$ cat src/rtl/arbiter_wrr.sv
// Weighted round-robin arbiter: one-hot registered grant, 1-cycle latency.
// Owner keeps the grant for up to w_eff non-stalled cycles; stall freezes a live grant.
module arbiter_wrr #(
  parameter int VECTOR_IN = 8,
  parameter int WEIGHT_W  = 4
) (
  input  logic                          clk,
  input  logic                          reset,
  input  logic                          stall,
  input  logic [VECTOR_IN-1:0]          request_vector,
  input  logic [VECTOR_IN*WEIGHT_W-1:0] weight,
  output logic [VECTOR_IN-1:0]          grant,
  output logic                          grant_valid,
  output logic [$clog2(VECTOR_IN)-1:0]  grant_idx
);

  localparam int IW = $clog2(VECTOR_IN);

  typedef enum logic [1:0] {HOLD_STALL, HOLD_WEIGHT, ARBITRATE} mode_t;

  mode_t                mode;
  logic [IW-1:0]        last_owner;
  logic [IW-1:0]        last_owner_nx;
  logic [IW-1:0]        grant_idx_nx;
  logic [IW-1:0]        winner;
  logic [WEIGHT_W-1:0]  cnt;
  logic [WEIGHT_W-1:0]  cnt_nx;
  logic [WEIGHT_W-1:0]  owner_w;
  logic [WEIGHT_W-1:0]  owner_weff;
  logic [VECTOR_IN-1:0] grant_nx;
  logic                 any_req;

  // Weight is read live, so a change applies at the very next hold comparison.
  always_comb begin
    owner_w    = weight[grant_idx*WEIGHT_W +: WEIGHT_W];
    owner_weff = (owner_w == '0) ? WEIGHT_W'(1) : owner_w;
  end

  // First loop yields the lowest requester overall; the second overrides it with
  // the lowest requester above last_owner when one exists.
  always_comb begin
    winner  = '0;
    any_req = |request_vector;
    for (int i = VECTOR_IN - 1; i >= 0; i--) begin
      if (request_vector[i]) winner = IW'(i);
    end
    for (int i = VECTOR_IN - 1; i >= 0; i--) begin
      if (request_vector[i] && (IW'(i) > last_owner)) winner = IW'(i);
    end
  end

  always_comb begin
    mode = ARBITRATE;
    if (stall && grant_valid)
      mode = HOLD_STALL;
    else if (grant_valid && request_vector[grant_idx] && (cnt < owner_weff))
      mode = HOLD_WEIGHT;
  end

  always_comb begin
    grant_nx      = grant;
    grant_idx_nx  = grant_idx;
    last_owner_nx = last_owner;
    cnt_nx        = cnt;
    case (mode)
      HOLD_STALL: ;
      HOLD_WEIGHT: cnt_nx = cnt + WEIGHT_W'(1);
      default: begin
        if (any_req) begin
          grant_nx         = '0;
          grant_nx[winner] = 1'b1;
          grant_idx_nx     = winner;
          last_owner_nx    = winner;
          cnt_nx           = WEIGHT_W'(1);
        end else begin
          grant_nx     = '0;
          grant_idx_nx = '0;
          cnt_nx       = '0;
        end
      end
    endcase
  end

  always_ff @(posedge clk or negedge reset) begin
    if (!reset) begin
      grant       <= '0;
      grant_valid <= 1'b0;
      grant_idx   <= '0;
      cnt         <= '0;
      last_owner  <= IW'(VECTOR_IN - 1);
    end else begin
      grant       <= grant_nx;
      grant_valid <= |grant_nx;
      grant_idx   <= grant_idx_nx;
      cnt         <= cnt_nx;
      last_owner  <= last_owner_nx;
    end
  end

endmodule

$ cat config.mk
export PLATFORM = ihp-sg13g2
export DESIGN_NAME = arbiter_wrr
export DESIGN_NICKNAME = d
export VERILOG_FILES = /design/src/rtl/arbiter_wrr.sv
export SDC_FILE = /design/constraint.sdc
export NUM_CORES = 1
export LEC_CHECK = 0
export ABC_AREA = 0
export BUFFER_PORTS_ARGS = -buffer_cell sg13g2_buf_2
export CORE_UTILIZATION = 53
export CTS_CLUSTER_SIZE = 6
export DETAILED_ROUTE_END_ITERATION = 10
export PLACE_DENSITY = 0.91
export SLEW_MARGIN = 20
export SYNTH_ARGS = -nofsm -noshare
export SYNTH_HDL_FRONTEND = slang
export SYNTH_SLANG_ARGS = --single-unit
$ cat constraint.sdc
create_clock -name clk -period 1.8 [get_ports clk]
set_input_delay 0.27 -clock clk [delete_from_list [all_inputs] [get_ports clk]]
set_output_delay 0.27 -clock clk [all_outputs]
set_load 0.05 [all_outputs]
### Word-level counts from Yosys, hierarchy flattened

Index checks and enable logic that the tools add are counted.

* register bits after elaboration: 19
* output and inout port bits: 12
* bits of input ports: 43
* logic and storage cells: 64

* muxes and demuxes: 27
* eq/ne operators: 1
* bitwise gates (word level): 1
* shift-type cells: 1
* magnitude comparators: 11
* reductions and logical operators: 17
* add/subtract/negate cells: 1

Operator list (number)
* $mux W3: 16
* $shiftx A32 B6 Y4: 1
* $mux W8: 2
* $reduce_or A8 Y1: 2
* $gt A3 B3 Y1 const A: 4
* $logic_and A1 B1 Y1: 11
* $lt A3 B4 Y1 const B: 2
* $pmux W4 S2: 1
* $gt A2 B3 Y1 const A: 2
* $add A4 B1 Y4 const B: 1
* $logic_not A4 Y1: 1
* $lt A4 B4 Y1: 1
* $mux W2: 2
* $mux W4: 1
* $bmux W1 S3: 1
* $demux W1 S3: 1
* $ge A3 B1 Y1 const B: 1
* $gt A1 B3 Y1 const A: 1
* $mux W1: 3
* $eq A2 B1 Y1 const B: 1
* $logic_not A2 Y1: 1
* $reduce_and A2 Y1: 1
* $reduce_or A2 Y1: 1
* $not A1 Y1: 1

### Logic depth before layout (Yosys ltp)

* word-level depth: 22
* gate-level depth with buffers: 11
* gate-level depth less buffers: 8

### Worst setup path before layout

No wires, ideal clock.

* path kind: reg-to-reg
* start: register grant_idx[0]
* end: register grant[2]
* slack: 60 ps
* clock period less this slack: 1740 ps
* stages on the path, launching flop included: 11
* library setup time: 118 ps
* arrival time: 1622 ps
* data required time: 1682 ps
* buffers on the path: 2
* cells stage by stage: dfrbpq_1 > buf_16 > mux4_1 > mux2_2 > nand2b_1 > a221oi_1 > o21ai_1 > and4_1 > buf_8 > nor4_1 > a21o_1

* cells in the longest elaborated chain, start to end: 10
* elaborated cells on any way between the ends: 14
* those cells by class: order compare: 1; eq/ne: 1; shift: 1; mux: 6; reduce/logical: 5

Ends and longest elaborated chain
* start: declaration: RTL line 14 `output logic [$clog2(VECTOR_IN)-1:0] grant_idx`
* start signal: assignment: RTL line 94 `grant_idx <= grant_idx_nx;`
* $shiftx A32 B6 Y4: RTL line 35 `owner_w = weight[grant_idx*WEIGHT_W +: WEIGHT_W];`
* $logic_not A4 Y1: RTL line 36 `owner_weff = (owner_w == '0) ? WEIGHT_W'(1) : owner_w;`
* $mux W4: RTL line 36
* $lt A4 B4 Y1: RTL line 56 `else if (grant_valid && request_vector[grant_idx] && (cnt < owner_weff))`
* $logic_and A1 B1 Y1 (*): RTL line 56
* $mux W2 (*): RTL line 56
* $mux W2 (*): RTL line 54 `if (stall && grant_valid)`
* $eq A2 B1 Y1 / $logic_not A2 Y1 (equally long branches): RTL line 65 `case (mode)`
* $reduce_or A2 Y1 (no source line) (*)
* $mux W8 (*): RTL line 65
* net grant_nx[2]: RTL line 30 `logic [VECTOR_IN-1:0] grant_nx;`
* end signal: assignment: RTL line 92 `grant <= grant_nx;`
* end: declaration: RTL line 12 `output logic [VECTOR_IN-1:0] grant,`

The timed path passes the listed nets; every way through them passes the cells marked *. The select of a mux whose other input is x is not followed.
A chain may end at the register's enable or synchronous reset.

### Final worst setup path

* start: register grant_idx[0]
* end: register grant[5]

Same word-level chain as after synthesis.

==> impl_metrics.json <==
{
  "drtAntennaViolNets": 0,
  "p_leak_uw": 0.118,
  "worstMarginPinSlew_ps": 238,
  "finalNonFillerCells": 231,
  "setup_ws_ps": 82.6,
  "avgRoutedWirePerCell_um": 25.3,
  "yosysTopAreaCell": "dfrbpq_1",
  "tns_ps": 0,
  "fin_worst_skew_ps": 3.53,
  "nets": 275,
  "drc": 0,
  "slowest_delay_ps": 270,
  "routabilityCongestion": 0.479,
  "final_common_cell": "buf_2",
  "crit_top_cell": "mux2_2",
  "period_minus_slack_ps": 1720,
  "wl_um": 5850,
  "h-tree-depth": 2,
  "holdWs_ps": 294,
  "grt_util_metal3": 0.113,
  "total_power_uw": 2630,
  "final_layout_size_suffix_gt1_frac": 0.325,
  "slew_headroom": 0.905,
  "vias_per_cell": 6.41,
  "hold_path_class": "primary input to async pin",
  "netlist_instances": 168,
  "grt_max_degree": 9,
  "cts_made_buffers": 5,
  "power_density_mw_per_mm2": 798,
  "grt_pass1_wl_um": 9120,
  "yosys-top-cells-area": "dfrbpq_1, mux4_1, o21ai_1",
  "worst_setup_path_start_kind": "flop",
  "cts_tree": "done",
  "grt_busiest_layer": "Metal2",
  "grt_usage": 0.0710,
  "cp_slowest_cell": "and4_2",
  "finalSetupViolCount": 0,
  "antennaDiodeCount": 0,
  "insertion_delay_ps": 180,
  "cts_root_buf": "buf_4",
  "antenna_found_initial": 0,
  "dr.first_iter.drc_count": 115,
  "drv_cap": 0,
  "syn_area_mm2": 0.00277,
  "yosysSeqAreaShare": 0.336,
  "critPathCaptureType": "flop",
  "finalMaxSlewViolations": 0,
  "clock_sinks": 19,
  "synth_cell_types": 31,
  "crit_path_cell_trace": "buf_8, mux4_1, mux2_2, nor2_1, or3_1, o21ai_1, and4_2, buf_2, mux2_2",
  "critical_path.top_delay_family": "multiplexers",
  "post-place-ws_ps": 34.6,
  "syn2layout_area_growth_pct": 19.0,
  "hpwlAfterDp_um": 4910,
  "vias": 1480,
  "ys_warn_count": 1,
  "wl_metal4_um": 214,
  "rsz0062_at_grt": "no",
  "tapCellCount": 0,
  "io_pins": 55,
  "cp.arrival_ps": 1790,
  "synth_seq_cells": 19,
  "wl_metal3_um": 2810,
  "dp.cells": 225,
  "io_buffers": 54,
  "finalHoldViolations": 0,
  "die_w_um": 107,
  "syn_area_per_cell_um2": 16.5,
  "core_mm2": 0.00490,
  "critical_path.max_fanout": 8,
  "dr.pass1.iters": 4,
  "syn_nets": 211,
  "path_buf_inv": 2,
  "std_cell_rows": 18,
  "synth_top_area_frac": 0.336,
  "first_global_vias": 1479,
  "cts.path.max_buffers": 2,
  "fmax_mhz": 582,
  "clkTransAtPathRegs_ps": 40,
  "drv_fanout": 0,
  "status": "finished, final reports clean",
  "die_area_mm2": 0.0115,
  "metal4_usage": 0,
  "initial_core_util": 0.566,
  "layout_common_cells": "buf_2, dfrbpq_1, o21ai_1",
  "synthFlopType": "dfrbpq_1",
  "worstSetupPathType": "flop to flop",
  "ir_worst_vdd_uv": 6960,
  "die_h_um": 107,
  "required_ps": 1870,
  "period_share": 0.954,
  "grtUsagemetal2": 0.179,
  "metal2_length_um": 2820,
  "globalRoute.totalOverflow": 0
}
==> report_power, final <==
part           internal [µW]  total (µW)  switching (µW)
sequential               834         960             126
combinational            721        1480             762
clock                    103         189            85.9
==> flip-flops by register name (all words and copies together), names as in the netlist <==
register,cells
grant,8
cnt,4
last_owner,3
grant_idx,3
grant_valid,1
==> stage by stage <==
stage | util | instance area, µm²
finish | 0.674 | 3300
global route | 0.674 | 3300
CTS | 0.670 | 3280
detailed placement | 0.654 | 3210
global placement | 0.654 | 3210
floorplan | - | 2770
==> routing by layer <==
| layer | up-vias | share of wire |
|---|---|---|
| Metal4 | 0 | 0.037 |
| Metal2 | 672 | 0.48 |
| Metal3 | 44 | 0.48 |
| Metal5 | - | 0 |
| Metal1 | 764 | - |
==> final cells by class <==
type,instances,area (µm²)
clock buffers,5,72.6
repair buffers,65,606
fillers,253,1600
multi-input cells,132,1630
inverters,9,49.0
clock inverters,1,5.44
flip-flops and latches,19,933
==> path summary, 6_finish.rpt <==
| path | cells past startpoint | from | endpoint | slack (ps) |
|---|---|---|---|---|
| max in group asynchronous | 2 | reset | last_owner[2] | 1230 |
| min in group clk | 2 | grant[7] | grant[7] | 300 |
| worst max-delay path | 9 | grant_idx[0] | grant[5] | 80 |
| worst max register to register | 9 | grant_idx[0] | grant[5] | 80 |
| worst min-delay path | 1 | reset | grant[4] | 290 |
| worst min register to register | 2 | grant[7] | grant[7] | 300 |
==> synthesized netlist by cell type (2+ instances only) <==
cell	count
nor3_1	6
mux2_1	4
and2_1	5
buf_8	2
nor4_1	7
mux4_1	10
inv_1	9
nor2_1	13
mux2_2	4
o21ai_1	16
a22oi_1	2
nor2b_1	6
a21oi_1	10
xnor2_1	2
nand2_1	12
buf_16	2
a21o_1	7
buf_1	2
nand4_1	2
buf_2	2
or2_1	4
nand3_1	4
dfrbpq_1	19
a221oi_1	4
nand2b_1	8
==> repair_timing <==
item                                    in CTS  in global routing
setup buffers                                0                  0
hold buffers                                 0                  0
hold endpoints to repair                     0                  0
endpoints found under the setup margin       0                 11
gates resized for setup                      0                  5
==> cell families (layout without fill, tap and decap cells) <==
logic type / count (synthesis) / count (layout) / synth area share
AO/OA/AOI/OAI: 40 / 40 / 0.151
flip-flops: 19 / 19 / 0.336
buffers and inverters: 17 / 80 / 0.0792
XOR/XNOR: 2 / 2 / 0.0105
AND/OR/NAND/NOR: 72 / 72 / 0.231
multiplexers: 18 / 18 / 0.192
(Power assumes the default switching activity.)
